Note: the PDK is modified. The flow below ran on ASAP7 with modified .lib files, in which the cells' delays, pin capacitances and power were randomly rescaled. The results are therefore not those of the original ASAP7. The other PDK files (.lef, .gds, wire RC) are unchanged.

==> config.mk <==
export PLATFORM = asap7
export DESIGN_NAME = mul_seq_ctrl
export DESIGN_NICKNAME = d
export VERILOG_FILES = /design/src/rtl/mul_seq_ctrl.sv
export SDC_FILE = /design/constraint.sdc
export NUM_CORES = 1
export LEC_CHECK = 0
export ABC_AREA = 1
export BC_NLDM_LIB_FILES = /design/modified/asap7sc7p5t_AO_RVT_FF_nldm_211120.lib /design/modified/asap7sc7p5t_INVBUF_RVT_FF_nldm_220122.lib /design/modified/asap7sc7p5t_OA_RVT_FF_nldm_211120.lib /design/modified/asap7sc7p5t_SIMPLE_RVT_FF_nldm_211120.lib /design/modified/asap7sc7p5t_SEQ_RVT_FF_nldm_220123.lib
export BUFFER_PORTS_ARGS = -buffer_cell BUFx3_ASAP7_75t_R
export CAP_MARGIN = 20
export CORE_ASPECT_RATIO = 0.9
export CORE_MARGIN = 1
export CORE_UTILIZATION = 25
export CORNER = BC
export CTS_CLUSTER_DIAMETER = 8
export CTS_CLUSTER_SIZE = 10
export DETAILED_ROUTE_END_ITERATION = 8
export PLACE_DENSITY = 0.52
export SKIP_CTS_REPAIR_TIMING = 1
export SLEW_MARGIN = 20
export SYNTH_ARGS = -nofsm -noshare
export SYNTH_HDL_FRONTEND = slang
export SYNTH_SLANG_ARGS = --single-unit
==> constraint.sdc <==
# times in ps, capacitances in fF
create_clock -name clk_i -period 300 [get_ports clk_i]
set_clock_uncertainty 15 [all_clocks]
set_input_delay 15 -clock clk_i [delete_from_list [all_inputs] [get_ports clk_i]]
set_output_delay 15 -clock clk_i [all_outputs]
set_load 2 [all_outputs]
==> src/rtl/mul_seq_ctrl.sv <==
// rtl/mul_seq_ctrl.sv - iterative shift-add multiply sequencer with pipeline stall
module mul_seq_ctrl #(
    parameter int XLEN = 32
) (
    input  logic            clk_i,
    input  logic            rst_i,
    input  logic            start_i,
    input  logic            flush_i,
    input  logic [XLEN-1:0] rs1_data_i,
    input  logic [XLEN-1:0] rs2_data_i,
    input  logic [4:0]      rd_addr_i,
    output logic            stall_o,
    output logic            busy_o,
    output logic            done_o,
    output logic [XLEN-1:0] result_o,
    output logic [4:0]      rd_addr_o
);

    localparam int CW = $clog2(XLEN) + 1;
    localparam logic [CW-1:0] LAST_ITER = CW'(XLEN - 1);

    localparam logic [1:0] ST_IDLE = 2'd0;
    localparam logic [1:0] ST_RUN  = 2'd1;
    localparam logic [1:0] ST_DONE = 2'd2;

    logic [1:0]      state;
    logic [1:0]      state_nxt;
    logic [XLEN-1:0] acc;
    logic [XLEN-1:0] mcand;
    logic [XLEN-1:0] mplier;
    logic [CW-1:0]   cnt;
    logic [4:0]      rd_q;
    logic            accept;

    assign accept = (state == ST_IDLE) && start_i && !flush_i;

    // Next-state decode; a flush always returns to IDLE, start is ignored in DONE
    always_comb begin
        state_nxt = state;
        case (state)
            ST_IDLE: if (accept) state_nxt = ST_RUN;
            ST_RUN: begin
                if (flush_i)
                    state_nxt = ST_IDLE;
                else if (cnt == LAST_ITER)
                    state_nxt = ST_DONE;
            end
            ST_DONE: state_nxt = ST_IDLE;
            default: state_nxt = ST_IDLE;
        endcase
    end

    // State register
    always_ff @(posedge clk_i or posedge rst_i) begin
        if (rst_i)
            state <= ST_IDLE;
        else
            state <= state_nxt;
    end

    // Shift-add datapath: load on accept, one multiplier bit per RUN cycle;
    // a flushed RUN cycle leaves the operands untouched
    always_ff @(posedge clk_i or posedge rst_i) begin
        if (rst_i) begin
            acc    <= '0;
            mcand  <= '0;
            mplier <= '0;
            cnt    <= '0;
            rd_q   <= '0;
        end else if (accept) begin
            acc    <= '0;
            mcand  <= rs1_data_i;
            mplier <= rs2_data_i;
            cnt    <= '0;
            rd_q   <= rd_addr_i;
        end else if (state == ST_RUN && !flush_i) begin
            if (mplier[0])
                acc <= acc + mcand;
            mcand  <= mcand << 1;
            mplier <= mplier >> 1;
            cnt    <= cnt + 1'b1;
        end
    end

    // Stall is combinational so the accept cycle itself holds the front end;
    // it is forced low while reset is asserted so all outputs read zero
    assign stall_o   = !rst_i && (accept || (state == ST_RUN));
    assign busy_o    = (state != ST_IDLE);
    assign done_o    = (state == ST_DONE) && !flush_i;
    assign result_o  = acc;
    assign rd_addr_o = rd_q;

endmodule

==> asap7_excerpts/config.mk <==
# Excerpt of asap7/config.mk
# A value set with ?= is a default, which the design's own settings replace.
export DONT_USE_CELLS          = *x1p*_ASAP7* *xp*_ASAP7*
export DONT_USE_CELLS          += SDF* ICG*
export MIN_ROUTING_LAYER       ?= M2
export MIN_CLK_ROUTING_LAYER   ?= M4
export MAX_ROUTING_LAYER       ?= M7
==> asap7_excerpts/tech.lef <==
# Excerpt of asap7/lef/asap7_tech_1x_201209.lef
LAYER M2
  TYPE ROUTING ;
  DIRECTION HORIZONTAL ;
  WIDTH 0.018 ;
  PITCH 0.045 0.036 ;
END M2
LAYER M3
  TYPE ROUTING ;
  DIRECTION VERTICAL ;
  PITCH 0.036 ;
  WIDTH 0.018 ;
END M3
LAYER M4
  TYPE ROUTING ;
  DIRECTION HORIZONTAL ;
  PITCH 0.048 ;
  WIDTH 0.024 ;
END M4
LAYER M5
  TYPE ROUTING ;
  DIRECTION VERTICAL ;
  PITCH 0.048 ;
  WIDTH 0.024 ;
END M5
LAYER M6
  TYPE ROUTING ;
  DIRECTION HORIZONTAL ;
  PITCH 0.064 ;
  WIDTH 0.032 ;
END M6
LAYER M7
  TYPE ROUTING ;
  DIRECTION VERTICAL ;
  PITCH 0.064 ;
  WIDTH 0.032 ;
  TYPE ROUTING ;
  DIRECTION VERTICAL ;
END M7
# Excerpt of asap7/lef/asap7sc7p5t_28_R_1x_220121a.lef
SITE asap7sc7p5t
  CLASS CORE ;
  SIZE 0.054 BY 0.270 ;
END asap7sc7p5t
==> asap7_excerpts/setRC.tcl <==
# Excerpt of asap7/setRC.tcl
# kohm/um and fF/um, for estimates until the routed wires are extracted.
set_layer_rc -layer M2 -resistance 4.62311E-02 -capacitance 1.84542E-01
set_layer_rc -layer M3 -resistance 3.63251E-02 -capacitance 1.53955E-01
set_layer_rc -layer M4 -resistance 2.03083E-02 -capacitance 1.89434E-01
set_layer_rc -layer M5 -resistance 1.93005E-02 -capacitance 1.71593E-01
set_layer_rc -layer M6 -resistance 1.18619E-02 -capacitance 1.76146E-01
set_layer_rc -layer M7 -resistance 1.25311E-02 -capacitance 1.47030E-01
set_wire_rc -signal -resistance 3.23151E-02 -capacitance 1.73323E-01
set_wire_rc -clock -resistance 5.13971E-02 -capacitance 1.44549E-01
==> asap7_excerpts/modified/cells.lib <==
/* modified .lib: these are not the original PDK's values */
/* Excerpt of the modified library that the flow read. Cells: for some kinds of gate, the type with
   the most instances after synthesis (run 1). Some cells of the worst setup path after synthesis
   (run 1) are included. Delay tables are given for some arcs of that path, cut to the rows and
   columns near its slews and loads. Of an arc's conditions, only those that set its delay on the
   path are kept. Further tables are examples, with their first few index points only. All files
   have the units and conditions of the first. Everything else is left out. */
/* /design/modified/asap7sc7p5t_AO_RVT_FF_nldm_211120.lib (modified) */
library (asap7sc7p5t_AO_RVT_FF_nldm_211120) {
  delay_model : table_lookup;
  capacitive_load_unit (1,ff);
  leakage_power_unit : "1pW";
  time_unit : "1ps";
  voltage_unit : "1V";
  input_threshold_pct_fall : 50;
  input_threshold_pct_rise : 50;
  nom_voltage : 0.77;
  output_threshold_pct_fall : 50;
  output_threshold_pct_rise : 50;
  slew_lower_threshold_pct_fall : 10;
  slew_lower_threshold_pct_rise : 10;
  slew_upper_threshold_pct_fall : 90;
  slew_upper_threshold_pct_rise : 90;
  lu_table_template (delay_template_7x7_x1) {
    variable_1 : input_net_transition;
    variable_2 : total_output_net_capacitance;
  }
  power_lut_template (power_template_7x7_x1) {
    variable_1 : input_transition_time;
    variable_2 : total_output_net_capacitance;
  }
  cell (AOI21x1_ASAP7_75t_R) {
    area : 0.11664;
    leakage_power () {
      value : 67.0579;
    }
    pin (Y) {
      direction : output;
      function : "(!A1 * !B) + (!A2 * !B)";
      timing () {
        related_pin : "A1";
        timing_sense : negative_unate;
        timing_type : combinational;
        cell_fall (delay_template_7x7_x1) {
          index_1 ("5, 10, 20");
          index_2 ("1.44, 2.88, 5.76, 11.52");
          values ( \
            "11.1759, 15.3253, 23.57, 40.0486", \
            "13.2256, 17.4111, 25.72, 42.1046", \
            "16.6984, 21.6512, 30.0553, 46.4467" \
          );
        }
      }
      internal_power () {
        related_pin : "B";
        when : "(!A1 * !A2)";
        rise_power (power_template_7x7_x1) {
          index_1 ("5, 10, 20");
          index_2 ("0.36, 0.72");
          values ( \
            "0.298816, 0.303215", \
            "0.293787, 0.296228", \
            "0.297693, 0.298566" \
          );
        }
      }
    }
    pin (A1) {
      direction : input;
      capacitance : 1.01663;
    }
    pin (A2) {
      direction : input;
      capacitance : 0.893611;
    }
    pin (B) {
      direction : input;
      capacitance : 1.01813;
    }
  }
}
/* /design/modified/asap7sc7p5t_INVBUF_RVT_FF_nldm_220122.lib (modified) */
library (asap7sc7p5t_INVBUF_RVT_FF_nldm_211120) {
  lu_table_template (delay_template_7x7_x1) {
    variable_1 : input_net_transition;
    variable_2 : total_output_net_capacitance;
  }
  cell (BUFx2_ASAP7_75t_R) {
    area : 0.0729;
    leakage_power () {
      value : 124.379;
    }
    pin (Y) {
      direction : output;
      function : "A";
      timing () {
        related_pin : "A";
        timing_sense : positive_unate;
        timing_type : combinational;
        cell_rise (delay_template_7x7_x1) {
          index_1 ("5, 10, 20");
          index_2 ("1.44, 2.88, 5.76");
          values ( \
            "19.8911, 23.476, 29.8327", \
            "22.2812, 25.8569, 32.2175", \
            "26.5169, 30.0703, 36.4148" \
          );
        }
      }
    }
    pin (A) {
      direction : input;
      capacitance : 0.55396;
    }
  }
  cell (INVx1_ASAP7_75t_R) {
    area : 0.04374;
    leakage_power () {
      value : 45.9888;
    }
    pin (Y) {
      direction : output;
      function : "!A";
      timing () {
        related_pin : "A";
        timing_sense : negative_unate;
        timing_type : combinational;
        cell_fall (delay_template_7x7_x1) {
          index_1 ("20, 40");
          index_2 ("2.88, 5.76");
          values ( \
            "16.3691, 24.2241", \
            "21.3115, 31.0649" \
          );
        }
      }
    }
    pin (A) {
      direction : input;
      capacitance : 0.615344;
    }
  }
  cell (INVx2_ASAP7_75t_R) {
    area : 0.05832;
    pin (Y) {
      direction : output;
      function : "!A";
      timing () {
        related_pin : "A";
        timing_sense : negative_unate;
        timing_type : combinational;
        cell_rise (delay_template_7x7_x1) {
          index_1 ("5, 10, 20");
          index_2 ("1.44, 2.88, 5.76");
          values ( \
            "5.57592, 7.79204, 12.2021", \
            "7.15629, 9.72337, 14.0567", \
            "9.4152, 12.8397, 18.0563" \
          );
        }
      }
    }
    pin (A) {
      direction : input;
      capacitance : 1.1884;
    }
  }
}
/* /design/modified/asap7sc7p5t_OA_RVT_FF_nldm_211120.lib (modified) */
library (asap7sc7p5t_OA_RVT_FF_nldm_211120) {
  lu_table_template (delay_template_7x7_x1) {
    variable_1 : input_net_transition;
    variable_2 : total_output_net_capacitance;
  }
  cell (OAI21x1_ASAP7_75t_R) {
    area : 0.11664;
    leakage_power () {
      value : 101.648;
    }
    pin (Y) {
      direction : output;
      function : "(!A1 * !A2) + (!B)";
      timing () {
        related_pin : "A1";
        timing_sense : negative_unate;
        timing_type : combinational;
        cell_rise (delay_template_7x7_x1) {
          index_1 ("5, 10, 20");
          index_2 ("0.72, 1.44");
          values ( \
            "13.9521, 17.4583", \
            "16.707, 20.1582", \
            "21.3047, 25.5733" \
          );
        }
      }
    }
    pin (A1) {
      direction : input;
      capacitance : 1.1029;
    }
    pin (A2) {
      direction : input;
      capacitance : 0.960239;
    }
    pin (B) {
      direction : input;
      capacitance : 1.22721;
    }
  }
}
/* /design/modified/asap7sc7p5t_SIMPLE_RVT_FF_nldm_211120.lib (modified) */
library (asap7sc7p5t_SIMPLE_RVT_FF_nldm_250407) {
  lu_table_template (delay_template_7x7) {
    variable_1 : input_net_transition;
    variable_2 : total_output_net_capacitance;
  }
  power_lut_template (power_template_7x7) {
    variable_1 : input_transition_time;
    variable_2 : total_output_net_capacitance;
  }
  cell (AND2x2_ASAP7_75t_R) {
    area : 0.08748;
    cell_leakage_power : 75.8533;
    leakage_power () {
      value : 75.8533;
    }
    pin (Y) {
      direction : output;
      function : "(A * B)";
      timing () {
        related_pin : "A";
        timing_sense : positive_unate;
        timing_type : combinational;
        cell_rise (delay_template_7x7) {
          index_1 ("5, 10");
          index_2 ("1.44, 2.88");
          values ( \
            "19.2043, 22.4927", \
            "20.4862, 23.7714" \
          );
        }
      }
    }
    pin (A) {
      direction : input;
      capacitance : 0.497664;
    }
    pin (B) {
      direction : input;
      capacitance : 0.50777;
    }
  }
  cell (FAx1_ASAP7_75t_R) {
    area : 0.20412;
    pin (CON) {
      direction : output;
      function : "(!A * !B) + (!A * !CI) + (!B * !CI)";
      timing () {
        related_pin : "A";
        timing_sense : negative_unate;
        timing_type : combinational;
        when : "(B * !CI)";
        cell_rise (delay_template_7x7) {
          index_1 ("20, 40, 80");
          index_2 ("1.44, 2.88");
          values ( \
            "22.1036, 29.7718", \
            "26.5132, 34.6509", \
            "32.9245, 42.4864" \
          );
        }
      }
    }
    pin (SN) {
      direction : output;
      function : "(A * B * !CI) + (A * !B * CI) + (!A * B * CI) + (!A * !B * !CI)";
    }
    pin (A) {
      direction : input;
      capacitance : 1.92068;
    }
    pin (B) {
      direction : input;
      capacitance : 2.10746;
    }
    pin (CI) {
      direction : input;
      capacitance : 1.55221;
    }
  }
  cell (MAJx2_ASAP7_75t_R) {
    area : 0.13122;
    cell_leakage_power : 142.974;
    leakage_power () {
      value : 142.974;
    }
    pin (Y) {
      direction : output;
      function : "(A * B) + (A * C) + (B * C)";
    }
    pin (A) {
      direction : input;
      capacitance : 0.620484;
    }
    pin (B) {
      direction : input;
      capacitance : 1.17566;
    }
    pin (C) {
      direction : input;
      capacitance : 1.01244;
    }
  }
  cell (NAND2x1_ASAP7_75t_R) {
    area : 0.08748;
    cell_leakage_power : 78.8646;
    leakage_power () {
      value : 78.8646;
    }
    pin (Y) {
      direction : output;
      function : "(!A) + (!B)";
    }
    pin (A) {
      direction : input;
      capacitance : 1.06819;
    }
    pin (B) {
      direction : input;
      capacitance : 1.06974;
    }
  }
  cell (NAND2x2_ASAP7_75t_R) {
    area : 0.1458;
    pin (Y) {
      direction : output;
      function : "(!A) + (!B)";
      timing () {
        related_pin : "A";
        timing_sense : negative_unate;
        timing_type : combinational;
        cell_rise (delay_template_7x7) {
          index_1 ("10, 20, 40");
          index_2 ("1.44, 2.88");
          values ( \
            "14.1164, 17.1815", \
            "18.4601, 22.1289", \
            "24.7299, 29.4483" \
          );
        }
      }
    }
    pin (A) {
      direction : input;
      capacitance : 2.0781;
    }
    pin (B) {
      direction : input;
      capacitance : 2.19954;
    }
  }
  cell (NOR2x1_ASAP7_75t_R) {
    area : 0.08748;
    cell_leakage_power : 51.3776;
    leakage_power () {
      value : 51.3776;
    }
    pin (Y) {
      direction : output;
      function : "(!A * !B)";
      timing () {
        related_pin : "A";
        timing_sense : negative_unate;
        timing_type : combinational;
        cell_rise (delay_template_7x7) {
          index_1 ("5, 10");
          index_2 ("0.72, 1.44");
          values ( \
            "7.96274, 10.1797", \
            "9.39302, 11.6807" \
          );
        }
      }
      internal_power () {
        related_pin : "B";
        rise_power (power_template_7x7) {
          index_1 ("5, 10, 20");
          index_2 ("0.72, 1.44, 2.88");
          values ( \
            "0.384633, 0.393522, 0.400671", \
            "0.37475, 0.382122, 0.391836", \
            "0.373004, 0.376744, 0.382939" \
          );
        }
      }
    }
    pin (A) {
      direction : input;
      capacitance : 1.08944;
    }
    pin (B) {
      direction : input;
      capacitance : 1.10419;
    }
  }
  cell (OR2x2_ASAP7_75t_R) {
    area : 0.08748;
    cell_leakage_power : 103.595;
    leakage_power () {
      value : 103.595;
    }
    pin (Y) {
      direction : output;
      function : "(A) + (B)";
      timing () {
        related_pin : "B";
        timing_sense : positive_unate;
        timing_type : combinational;
        cell_rise (delay_template_7x7) {
          index_1 ("20, 40");
          index_2 ("1.44, 2.88, 5.76");
          values ( \
            "29.0455, 32.8644, 39.6251", \
            "35.3436, 39.2656, 46.1352" \
          );
        }
      }
    }
    pin (A) {
      direction : input;
      capacitance : 0.574119;
    }
    pin (B) {
      direction : input;
      capacitance : 0.572042;
    }
  }
  cell (TIEHIx1_ASAP7_75t_R) {
    area : 0.04374;
    cell_leakage_power : 0.830252;
    leakage_power () {
      value : 0.830252;
    }
    pin (H) {
      direction : output;
      function : "1";
    }
  }
  cell (XNOR2x2_ASAP7_75t_R) {
    area : 0.16038;
    cell_leakage_power : 186.782;
    leakage_power () {
      value : 186.782;
    }
    pin (Y) {
      direction : output;
      function : "(A * B) + (!A * !B)";
      timing () {
        related_pin : "A";
        timing_sense : non_unate;
        timing_type : combinational;
        cell_rise (delay_template_7x7) {
          index_1 ("5, 10");
          index_2 ("1.44, 2.88");
          values ( \
            "24.0529, 26.6831", \
            "25.3932, 28.0297" \
          );
        }
      }
    }
    pin (A) {
      direction : input;
      capacitance : 1.08224;
    }
    pin (B) {
      direction : input;
      capacitance : 1.01434;
    }
  }
}
/* /design/modified/asap7sc7p5t_SEQ_RVT_FF_nldm_220123.lib (modified) */
library (asap7sc7p5t_SEQ_RVT_FF_nldm_220123) {
  lu_table_template (delay_template_7x7) {
    variable_1 : input_net_transition;
    variable_2 : total_output_net_capacitance;
  }
  power_lut_template (passive_power_template_7x1) {
    variable_1 : input_transition_time;
  }
  cell (DFFASRHQNx1_ASAP7_75t_R) {
    area : 0.37908;
    leakage_power () {
      value : 213.552;
    }
    pin (QN) {
      direction : output;
      function : "IQN";
      timing () {
        related_pin : "CLK";
        timing_sense : non_unate;
        timing_type : rising_edge;
        cell_rise (delay_template_7x7) {
          index_1 ("5, 10, 20");
          index_2 ("1.44, 2.88, 5.76");
          values ( \
            "39.2615, 44.9162, 54.3039", \
            "40.741, 46.3984, 55.7841", \
            "43.3679, 49.0249, 58.4135" \
          );
        }
      }
    }
    pin (CLK) {
      direction : input;
      capacitance : 0.56353;
      internal_power () {
        when : "(!D * !RESETN * !SETN * !QN)";
        rise_power (passive_power_template_7x1) {
          index_1 ("5, 10");
          values ( \
            "0.18732, 0.18461" \
          );
        }
      }
    }
    pin (D) {
      direction : input;
      capacitance : 0.69824;
    }
    pin (RESETN) {
      direction : input;
      capacitance : 0.899258;
    }
    pin (SETN) {
      direction : input;
      capacitance : 1.3042;
    }
    ff (IQN,IQNN) {
      clear : "!SETN";
      clocked_on : "CLK";
      next_state : "!D";
      preset : "!RESETN";
    }
  }
}
Results with the modified .lib:
# == Word-level counts from Yosys, hierarchy flattened ==
# Cells that the tools add are included.
# W data, S select, Z words.
# classes
bitwise_logic,0
n_div,0
addsub,2
shift,0
mul,0
reduce_logical,14
n_eq_ne,5
n_mux,13
n_lt_le_gt_ge,0
# op_table
cell,n
$mux W32,7
$add A32 B32 Y32,1
$mux W6,2
$add A6 B1 Y6 const B,1
$eq A6 B5 Y1 const B,1
$mux W2,3
$reduce_bool A2 Y1,3
$logic_and A1 B1 Y1,5
$pmux W2 S2,1
$reduce_and A2 Y1,2
$ne A3 B3 Y1 const B,1
$eq A2 B1 Y1 const B,1
$eq A2 B2 Y1 const B,1
$logic_not A1 Y1,2
$logic_not A2 Y1,1
$ne A2 B2 Y1 const B,1
$logic_or A1 B1 Y1,1
# totals
word_cells,40
output_inout_bits,40
inputBits,73
mem_bits_rw,0
latch_bits,0
memories,0
register_bits,109
rom_bits,0

# == Longest topological paths before layout ==
# Gate-level depths: netlist (run 1).
# depth
word_depth,5
depth_mapped,12
depth_no_buf,12

# == Worst setup path after synthesis (run 1) ==
# Ideal clock, no wire load.
# synth_timing
path_type,register to register
startpoint,"register acc[1], in the netlist result_o[1]"
endpoint,"register acc[18], in the netlist result_o[18]"
setup_ps,14.4
setup_slack_ps,3.1
period_less_slack_ps,296.9
required_time_ps,270.6
n_path_buf,0
arrival_time_ps,267.5
path_stages_with_launch,12
cell_sequence,DFFASRHQNx1 -> INVx1 -> FAx1 -> INVx1 -> NAND2x2 -> AOI21x1 -> AOI21x1 -> INVx2 -> AOI21x1 -> OR2x2 -> AOI21x1 -> INVx2
# synth_via
elab_chain_cells,4
# synth_lines
element,line_no,text
"start, declared",28,logic [XLEN-1:0] acc;
"start signal, assigned",78,acc <= acc + mcand;
$add A32 B32 Y32,78,
$mux W32,77,if (mplier[0])
$mux W32,76,end else if (state == ST_RUN && !flush_i) begin
$mux W32,70,end else if (accept) begin
# No other way between the ends. The select of a mux whose other input is x is not followed.
# A chain may end at the register's enable or synchronous reset.

# == Final worst setup path (run 1) ==
# layout_timing
startpoint,register mcand[0]
endpoint,"register acc[20], in the netlist result_o[20]"
# layout_via
elab_chain_cells,4
# layout_lines
element,line_no,text
"start, declared",29,logic [XLEN-1:0] mcand;
"start signal, assigned",72,mcand <= rs1_data_i;
"start signal, assigned",79,mcand <= mcand << 1;
$add A32 B32 Y32,78,
$mux W32,77,
$mux W32,76,
$mux W32,70,
# No other way between the ends. The select of a mux whose other input is x is not followed.

# == Cells and area after synthesis (run 1), for the excerpt's cell types ==
# synth_cell_usage
lib_cell,n,area_um2
INVx1,204,8.923
NOR2x1,156,13.647
DFFASRHQNx1,109,41.320
AOI21x1,84,9.798
AND2x2,38,3.324
NAND2x1,29,2.537
MAJx2,27,3.543
OAI21x1,27,3.149
XNOR2x2,26,4.170
BUFx2,21,1.531
INVx2,16,0.933
NAND2x2,12,1.750
OR2x2,2,0.175
FAx1,1,0.204
TIEHIx1,1,0.044
types not in the excerpt (19),164,21.928
all cells,917,116.975

# == Cell delays on the worst setup path before layout (run 1) ==
# Ideal clock, no wire load.
# synth_path_start
path_type,register to register
launch_clk_at_ps,0.0
# synth_path_arcs
lib_cell,arc,edge_in_out,in_slew_ps,fanout,load_fF,cell_delay_ps,out_arrival_ps
DFFASRHQNx1,CLK -> QN,rise -> rise,0.0,4,3.20,44.5,44.5
INVx1,A -> Y,rise -> fall,28.4,2,3.92,21.6,66.0
FAx1,A -> CON,fall -> rise,28.3,2,1.70,25.3,91.4
INVx1,A -> Y,rise -> fall,37.7,2,3.03,21.3,112.6
NAND2x2,A -> Y,fall -> rise,26.4,1,1.00,19.3,131.9
AOI21x1,A1 -> Y,rise -> fall,19.5,4,4.71,26.8,158.7
AOI21x1,A2 -> Y,fall -> rise,38.7,4,4.29,34.7,193.4
INVx2,A -> Y,rise -> fall,48.4,1,0.89,8.8,202.1
AOI21x1,A2 -> Y,fall -> rise,12.1,2,1.46,16.0,218.1
OR2x2,B -> Y,rise -> rise,28.4,1,0.89,30.2,248.3
AOI21x1,A2 -> Y,rise -> fall,11.2,1,1.19,11.6,260.0
INVx2,A -> Y,fall -> rise,19.5,1,0.70,7.6,267.5
# synth_capture
arrival_time_ps,267.5
required_time_ps,270.6
setup_slack_ps,3.1

Results with the modified .lib:
==> impl_metrics.json, run 1 <==
{
  "grt_max_degree": 49,
  "yosysSeqAreaShare": 0.353,
  "dr.first_iter.drc_count": 171,
  "fin_util": 0.337,
  "dieHeight_um": 22.5,
  "maxSlewHeadroom": 0.590,
  "async_flop_share": 1.00,
  "layout-drive-gt1-share": 0.393,
  "ff2ff_setup_slack_ps": 4,
  "cts_tree": "built",
  "ys.flop_type": "DFFASRHQNx1",
  "period_minus_slack_ps": 296,
  "clk_latency_ps": 75,
  "status": "finished clean",
  "gr-total-overflow": 0,
  "syn_area_per_cell_um2": 0.128,
  "setup_viol": 0,
  "crit_start": "mcand[0]",
  "fin_hold_ws_ps": 3.06,
  "core-area_um2": 460,
  "path_class": "flip-flop to flip-flop",
  "cts_root_buffer": "BUFx8",
  "path_max_fanout": 3,
  "instances_no_fill": 1507,
  "crit_top_cell": "NOR2x1",
  "arrival_ps": 341,
  "synth_warnings": 1,
  "fin_tns_setup_ps": 0,
  "worstPathRequired_ps": 345,
  "route.detailed.drc": 0,
  "initial_core_util": 0.254,
  "cts_buffer_depth": 2,
  "cts_buffers": 9,
  "hold_class": "primary input to flip-flop",
  "fillerInstances": 2332,
  "wl_m3_um": 1340,
  "path_cells": "NOR2x2, FAx1, INVx1, AOI21x1, NOR2x1, NOR2x1, NOR2x1, AOI21x1, NOR2x1, INVx1, AOI21x1, INVx1",
  "drv_cap": 0,
  "diodes": 0,
  "track_usage": 0.0619,
  "r2r-end": "result_o[20]",
  "fin_area_um2": 155,
  "ios": 113,
  "die_area_um2": 559,
  "cp-end-kind": "flip-flop",
  "whs_path_depth": 5,
  "cts_max_level": 3,
  "io_buffers": 112,
  "dr_wl_m4_um": 188,
  "setup_slack_ps": 4.01,
  "peakVddDrop_mv": 4.46,
  "cp-start-kind": "flip-flop",
  "dp_hpwl_um": 2200,
  "slowest_stage": "DFFASRHQNx1",
  "ant_nets": 0,
  "clk_pin_slew_ps": 28,
  "tightestPinTransition_ps": 131,
  "dpl_worst_slack_ps": 4.09,
  "synth.cell_area_um2": 117,
  "final_cell_mix": "202 x INVx1, 186 x BUFx2, 153 x NOR2x1",
  "gp_congestion": 0.549,
  "rsz0062_at_grt": "yes",
  "r2r_cells": 12,
  "crit_end": "result_o[20]",
  "wirelength_um": 2880,
  "vias": 9209,
  "placed_cell_area_um2": 137,
  "drt_first_pass_iters": 4,
  "ys_ff_latch": 109,
  "cpPeakStageDelay_ps": 50,
  "postSynthCellCount": 917,
  "die-width_um": 24.8,
  "first_global_vias": 7845,
  "rows": 75,
  "fmax_ghz": 3.38,
  "via_per_inst": 6.11,
  "maxSlewViolCount": 0,
  "layout_commonest_cell": "INVx1",
  "avgRoutedWirePerCell_um": 1.91,
  "synth_cell_type_count": 34,
  "finalCritPeriodShare": 0.987,
  "area_growth_pct": 32.8,
  "p_leak_nw": 95.9,
  "nNetsFinal": 1426,
  "powerDensity_nw_per_um2": 14300,
  "wl_m2_um": 1280,
  "clkSinkCount": 109,
  "finalHoldViolations": 0,
  "dp.cells": 1296,
  "reg2reg_from": "mcand[0]",
  "grt_pass1_wl_um": 4290,
  "power_mw": 2.22
}
==> cell type report <==
class	count	area, um^2	share of cell area
multi-input cells	557	63.6	0.409
flip-flops and latches	109	41.3	0.266
repair buffers	345	27.9	0.180
inverters	221	9.97	0.0642
tie cells	109	4.77	0.0307
well taps	150	4.37	0.0282
clock inverters	7	1.81	0.0116
clock buffers	9	1.57	0.0101
==> kinds of logic after synthesis <==
logic type,share of synthesized area
simple gates,0.232
flops,0.353
buf+inv,0.106
other cells,0.000374
fa+ha+maj,0.0320
xor+xnor,0.0538
compound gates,0.223
==> registers in the layout, indices dropped and copies added, names as in the netlist <==
signal	count
rd_addr_o	5
result_o	32
cnt	6
state	2
mplier	32
mcand	32
==> synth_stat cells, drive strengths merged, types with 6 or more instances <==
master | n | area share
AND2 | 39 | 0.030
AND3 | 23 | 0.019
AO21 | 9 | 0.0067
AO221 | 62 | 0.077
AOI21 | 84 | 0.084
AOI22 | 15 | 0.019
BUF | 29 | 0.021
DFFASRHQN | 109 | 0.35
INV | 221 | 0.085
MAJ | 27 | 0.030
NAND2 | 41 | 0.037
NOR2 | 177 | 0.14
OA21 | 6 | 0.0052
OAI21 | 27 | 0.027
XNOR2 | 28 | 0.039
XOR2 | 11 | 0.015
==> worst min-delay path by stage <==
stage,startpoint,to,slack (ps)
after detailed placement,rs2_data_i[31],mplier[31],24
after CTS,rd_addr_i[1],rd_addr_o[1],-61
after floorplan,rs2_data_i[31],mplier[31],5
after global routing,rs1_data_i[6],mcand[6],-0.2
final,rs1_data_i[6],mcand[6],3
after global placement,rs2_data_i[31],mplier[31],24
==> worst max-delay path: cells and delay by family (launching register included) <==
kind / cells / cell delay (ps)
AND/OR/NAND/NOR: 5 / 95
flip-flops: 1 / 50
AO/OA/AOI/OAI: 3 / 56
buffers and inverters: 3 / 41
adder cells (fa/ha/maj): 1 / 23
==> metal layers <==
| metal | global-route usage | vias to the layer above |
|---|---|---|
| M1 | - | 3659 |
| M2 | 0.153 | 5117 |
| M3 | 0.114 | 348 |
| M4 | 0.0207 | 83 |
| M5 | 0.0153 | 2 |
| M6 | 0 | 0 |
| M7 | 0 | - |
==> power breakdown <==
| part | total, mW | internal [mW] | switching, mW |
|---|---|---|---|
| Sequential | 0.486 | 0.352 | 0.133 |
| Combinational | 1.32 | 0.564 | 0.761 |
| Clock | 0.406 | 0.155 | 0.251 |
| Total | 2.22 | 1.07 | 1.14 |
Power figures use the tool's default switching activity.
==> run 2, diff against run 1 <==
BUFFER_PORTS_ARGS = not set   (was -buffer_cell BUFx3_ASAP7_75t_R)
DONT_BUFFER_PORTS = 1   (was not set)
PLACE_DENSITY = 0.5   (was 0.52)
Results with the modified .lib:
==> run 2 against run 1 <==
Effect of this change: the run now ends with hold timing, setup timing unresolved; critical path depth is 3 lower; sequential power is 1% lower; worst hold slack worse by 10 ps; global-route usage hardly changed.
==> impl_metrics.json, run 2 (synthesis results as in run 1) <==
{
  "p_seq_frac": 0.225,
  "critPathTopFamily": "compound AO/OA/AOI/OAI gates",
  "status": "complete, but fails checks",
  "m4_usage": 0.0293,
  "cts_buffers": 9,
  "layout_commonest_cell": "BUFx2",
  "violations": "hold timing, setup timing",
  "maxSlewHeadroom": 0.494,
  "final_cell_mix": "245 x BUFx2, 201 x INVx1, 152 x NOR2x1",
  "maxSlewViolCount": 0,
  "cts_tree": "built",
  "cp-start-kind": "flip-flop",
  "grtUsagem3": 0.106,
  "power_frac_comb": 0.588,
  "dp_hpwl_um": 2200,
  "drt_first_pass_iters": 4,
  "dr.first_iter.drc_count": 210,
  "worst-path-stages": 9,
  "worst-path-buf-inv": 3,
  "layout-drive-gt1-share": 0.376,
  "path_cells": "BUFx3, AOI22x1, AOI21x1, OAI21x1, AOI21x1, BUFx3, XOR2x2, AOI22x1, INVx1",
  "gr-total-overflow": 0,
  "whs_path_depth": 4,
  "route.detailed.drc": 0,
  "clk_pin_slew_ps": 31,
  "area_growth_pct": 28.9,
  "rsz0062_at_grt": "yes",
  "tightestPinTransition_ps": 162,
  "powerDensity_nw_per_um2": 14200,
  "first_global_vias": 7346,
  "period_minus_slack_ps": 301,
  "cts_max_level": 3,
  "power.switching_mw": 1.13,
  "p_leak_nw": 90.4,
  "power_mw": 2.14,
  "nNetsFinal": 1384,
  "die_area_um2": 559,
  "gp_congestion": 0.547,
  "internal_power_mw": 1.01,
  "arrival_ps": 346,
  "via_per_inst": 6.23,
  "fin_util": 0.327,
  "slowest_stage": "DFFASRHQNx1",
  "global_route.peak_usage_layer": "M2",
  "setup_viol": 1,
  "wirelength_um": 2960,
  "vias": 9127,
  "fin_hold_ws_ps": -6.94,
  "ios": 113,
  "peakVddDrop_mv": 4.33,
  "grt_pass1_wl_um": 4220,
  "setup_slack_ps": -0.961,
  "fmax_ghz": 3.32,
  "io_buffers": 0,
  "path_max_fanout": 4,
  "drv_cap": 0,
  "finalHoldViolations": 12,
  "die-width_um": 24.8,
  "initial_core_util": 0.254,
  "cts_buffer_depth": 2,
  "hold_class": "primary input to flip-flop",
  "path_class": "flip-flop to flip-flop",
  "worstPathRequired_ps": 345,
  "cpPeakStageDelay_ps": 49,
  "grt_max_degree": 43,
  "rows": 75,
  "clock_power_share": 0.187,
  "diodes": 0,
  "clkSinkCount": 109,
  "core-area_um2": 460,
  "ant_nets": 0,
  "finalCritPeriodShare": 1.00,
  "cts_root_buffer": "BUFx8",
  "grtUsagem2": 0.150,
  "avgRoutedWirePerCell_um": 2.02,
  "cp-end-kind": "flip-flop",
  "clk_latency_ps": 76,
  "dieHeight_um": 22.5,
  "track_usage": 0.0619,
  "r2r_cells": 9,
  "swShare": 0.528
}
-- run 2: cell count changes in the layout (fill, tap and decap cells not counted), sizes merged --
cell     change
BUF         -41
INV          +1
CKINVDC      -2
-- run 2: tightest hold or removal path, stage by stage --
cell,delay (ps)
BUFx2,16
BUFx2,20
BUFx2,20
AO221x1,26
-- run 2: worst paths after layout --
check | startpoint | endpoint | slack [ps]
max | result_o[1] | result_o[9] | -1
max reg2reg | result_o[1] | result_o[9] | -1
min reg2reg | mplier[26] | mplier[26] | 44
max in group asynchronous | rst_i | mcand[29] | 191
min | rs2_data_i[25] | mplier[25] | -7
min in group asynchronous | rst_i | mplier[29] | 4
-- run 2: power groups by stage --
stage	sequential [mW]	clock (mW)	combinational, mW
2_1_floorplan	0.488	0	0.974
3_3_place_gp	0.488	0	1.15
3_5_place_dp	0.488	0	1.15
4_1_cts	0.482	0.412	1.16
5_1_grt	0.492	0.429	1.33
6_report	0.481	0.399	1.25
-- run 2: per-stage QoR --
| stage | cells | setup TNS, ps | setup slack, ps | hold slack (ps) | instance area, um^2 |
|---|---|---|---|---|---|
| after global placement | 1192 | 0 | 5.13 | 5.55 | 128 |
| after floorplan | 1025 | 0 | 3.07 | 4.98 | 122 |
| after global routing | 1465 | -83.1 | -11.5 | -11.5 | 151 |
| after CTS | 1208 | -4.02 | -2.41 | -78.5 | 131 |
| final | 1465 | -0.961 | -0.961 | -6.94 | 151 |
| after detailed placement | 1192 | 0 | 4.18 | 5.77 | 128 |
-- run 2: final cells by class --
type	instances	area, um^2
timing repair buffer	303	23.6
inverter	221	9.99
clock inverter	6	1.33
multi-input combinational	557	63.7
clock buffer	10	1.68
sequential	109	41.3
tap	150	4.37
tie	109	4.77
fill	2307	310
-- run 2: per-layer routing --
layer  part of all wire  wire [um]
M7                    0          0
M6                    0          0
M5                0.040        120
M4                0.075        221
M3                 0.44       1320
M2                 0.44       1310
==> run 3, diff against run 2 <==
CELL_PAD_IN_SITES_DETAIL_PLACEMENT = 1   (was not set)
CELL_PAD_IN_SITES_GLOBAL_PLACEMENT = 1   (was not set)
CORE_UTILIZATION = 46   (was 25)
GPL_ROUTABILITY_DRIVEN = 0   (was not set)
PLACE_DENSITY = 0.87   (was 0.5)
Results with the modified .lib:
==> run 3 against run 2 <==
Effect of this change: the flow still finishes with violations (hold timing, setup timing); worst setup slack got worse by 16 ps; power increased by 0.13%; flip-flop and latch count unchanged; global-route usage increased by 3.5 points; count of clock-buffer cells in the layout decreased by 1; critical endpoint is now result_o[31]; largest cell class unchanged.
==> impl_metrics.json, run 3 (synthesis results as in run 1) <==
{
  "maxSlewViolCount": 0,
  "wl_m2_um": 1110,
  "avgRoutedWirePerCell_um": 2.55,
  "setup_slack_ps": -16.7,
  "finalCritPeriodShare": 1.06,
  "initial_core_util": 0.471,
  "layout-drive-gt1-share": 0.360,
  "core-area_um2": 249,
  "dr_wl_m4_um": 367,
  "wl_m3_um": 1890,
  "clk_pin_slew_ps": 47,
  "cts_tree": "built",
  "dr.first_iter.drc_count": 164,
  "final_cell_mix": "236 x BUFx2, 201 x INVx1, 154 x NOR2x1",
  "status": "complete, but fails checks",
  "powerDensity_nw_per_um2": 14500,
  "grt_pass1_wl_um": 3980,
  "dp_hpwl_um": 2020,
  "ios": 113,
  "path_class": "flip-flop to flip-flop",
  "p_leak_nw": 86.4,
  "fin_util": 0.592,
  "tightestPinTransition_ps": 194,
  "rows": 55,
  "track_usage": 0.0968,
  "route.detailed.drc": 0,
  "gr-total-overflow": 0,
  "cts_max_level": 3,
  "path_max_fanout": 4,
  "area_growth_pct": 25.8,
  "dieHeight_um": 17.1,
  "clk_latency_ps": 91,
  "grt_max_degree": 65,
  "cts_root_buffer": "BUFx4",
  "diodes": 0,
  "cp-end-kind": "flip-flop",
  "wirelength_um": 3580,
  "cts_buffer_depth": 2,
  "fmax_ghz": 3.16,
  "maxSlewHeadroom": 0.395,
  "ant_nets": 0,
  "peakVddDrop_mv": 3.35,
  "cts_buffers": 9,
  "die_area_um2": 322,
  "vias": 9950,
  "arrival_ps": 374,
  "hold_class": "primary input to flip-flop",
  "violations": "hold timing, setup timing",
  "dpl_worst_slack_ps": -5.30,
  "die-width_um": 18.8,
  "first_global_vias": 7773,
  "layout_commonest_cell": "BUFx2",
  "io_buffers": 0,
  "fin_hold_ws_ps": -50.3,
  "setup_viol": 34,
  "via_per_inst": 7.10,
  "finalHoldViolations": 42,
  "worstPathRequired_ps": 358,
  "routed.top_layer": "M5",
  "nNetsFinal": 1361,
  "drv_cap": 0,
  "period_minus_slack_ps": 317,
  "cp-start-kind": "flip-flop",
  "drt_first_pass_iters": 4,
  "clkSinkCount": 109,
  "rsz0062_at_grt": "yes"
}
run 3: changes by cell type in the layout (fill, tap and decap cells not counted), moves of 2 or more:
cell       before  now
BUFx2         245  236
NOR2x2         25   23
BUFx4           1    9
BUFx6f         11    6
BUFx3          47   38
BUFx8           9    0
CKINVDCx8       1    3
NAND2x2        16   12
NOR2x1        152  154
NAND2x1        25   29
run 3: stage by stage:
stage / std cells / setup TNS, ps / total power, mW / cell area [um^2]
finish: 1402 / -214 / 2.14 / 147
global placement: 1139 / 0 / 1.59 / 126
global route: 1402 / -473 / 2.21 / 147
CTS: 1155 / -121 / 1.96 / 129
detailed placement: 1139 / -9.83 / 1.61 / 126
floorplan: 1025 / 0 / 1.46 / 122
run 3: path summary, 6_finish.rpt:
check	slack, ps	to	startpoint	cells after the start
hold / removal	-50	mcand[22]	rs1_data_i[22]	3
max in group asynchronous	106	mcand[3]	rst_i	7
min in group asynchronous	18	result_o[9]	rst_i	6
setup reg to reg	-17	result_o[31]	result_o[1]	11
setup / recovery	-17	result_o[31]	result_o[1]	11
hold reg to reg	45	mplier[30]	mplier[31]	2
run 3: worst max-delay path: stages, from the launching register on:
cell         delay (ps)
DFFASRHQNx1          52
BUFx6f               26
NOR2x2               10
NOR2x1               10
INVx1                 8
AOI21x1              25
NOR2x1               30
OAI21x1              42
AOI21x1              25
OAI21x1              26
AOI21x1              20
INVx2                 8
run 3: layer usage:
| layer | global-route usage | vias up |
|---|---|---|
| M2 | 0.220 | 5453 |
| M7 | 0 | - |
| M5 | 0.0333 | 0 |
| M6 | 0 | 0 |
| M3 | 0.193 | 793 |
| M1 | - | 3530 |
| M4 | 0.0288 | 174 |
run 3: cell type report:
type	count	area, um^2
clock buffer	9	0.919
tap	110	3.21
inverter	221	10.0
sequential	109	41.3
clock inverter	7	2.11
timing repair buffer	280	21.4
multi-input combinational	557	63.4
fill	1893	101
tie	109	4.77
run 3: report_power, final:
part / internal, mW / switching [mW]
logic: 0.498 / 0.782
clock network: 0.102 / 0.254
registers: 0.353 / 0.148
total: 0.953 / 1.18
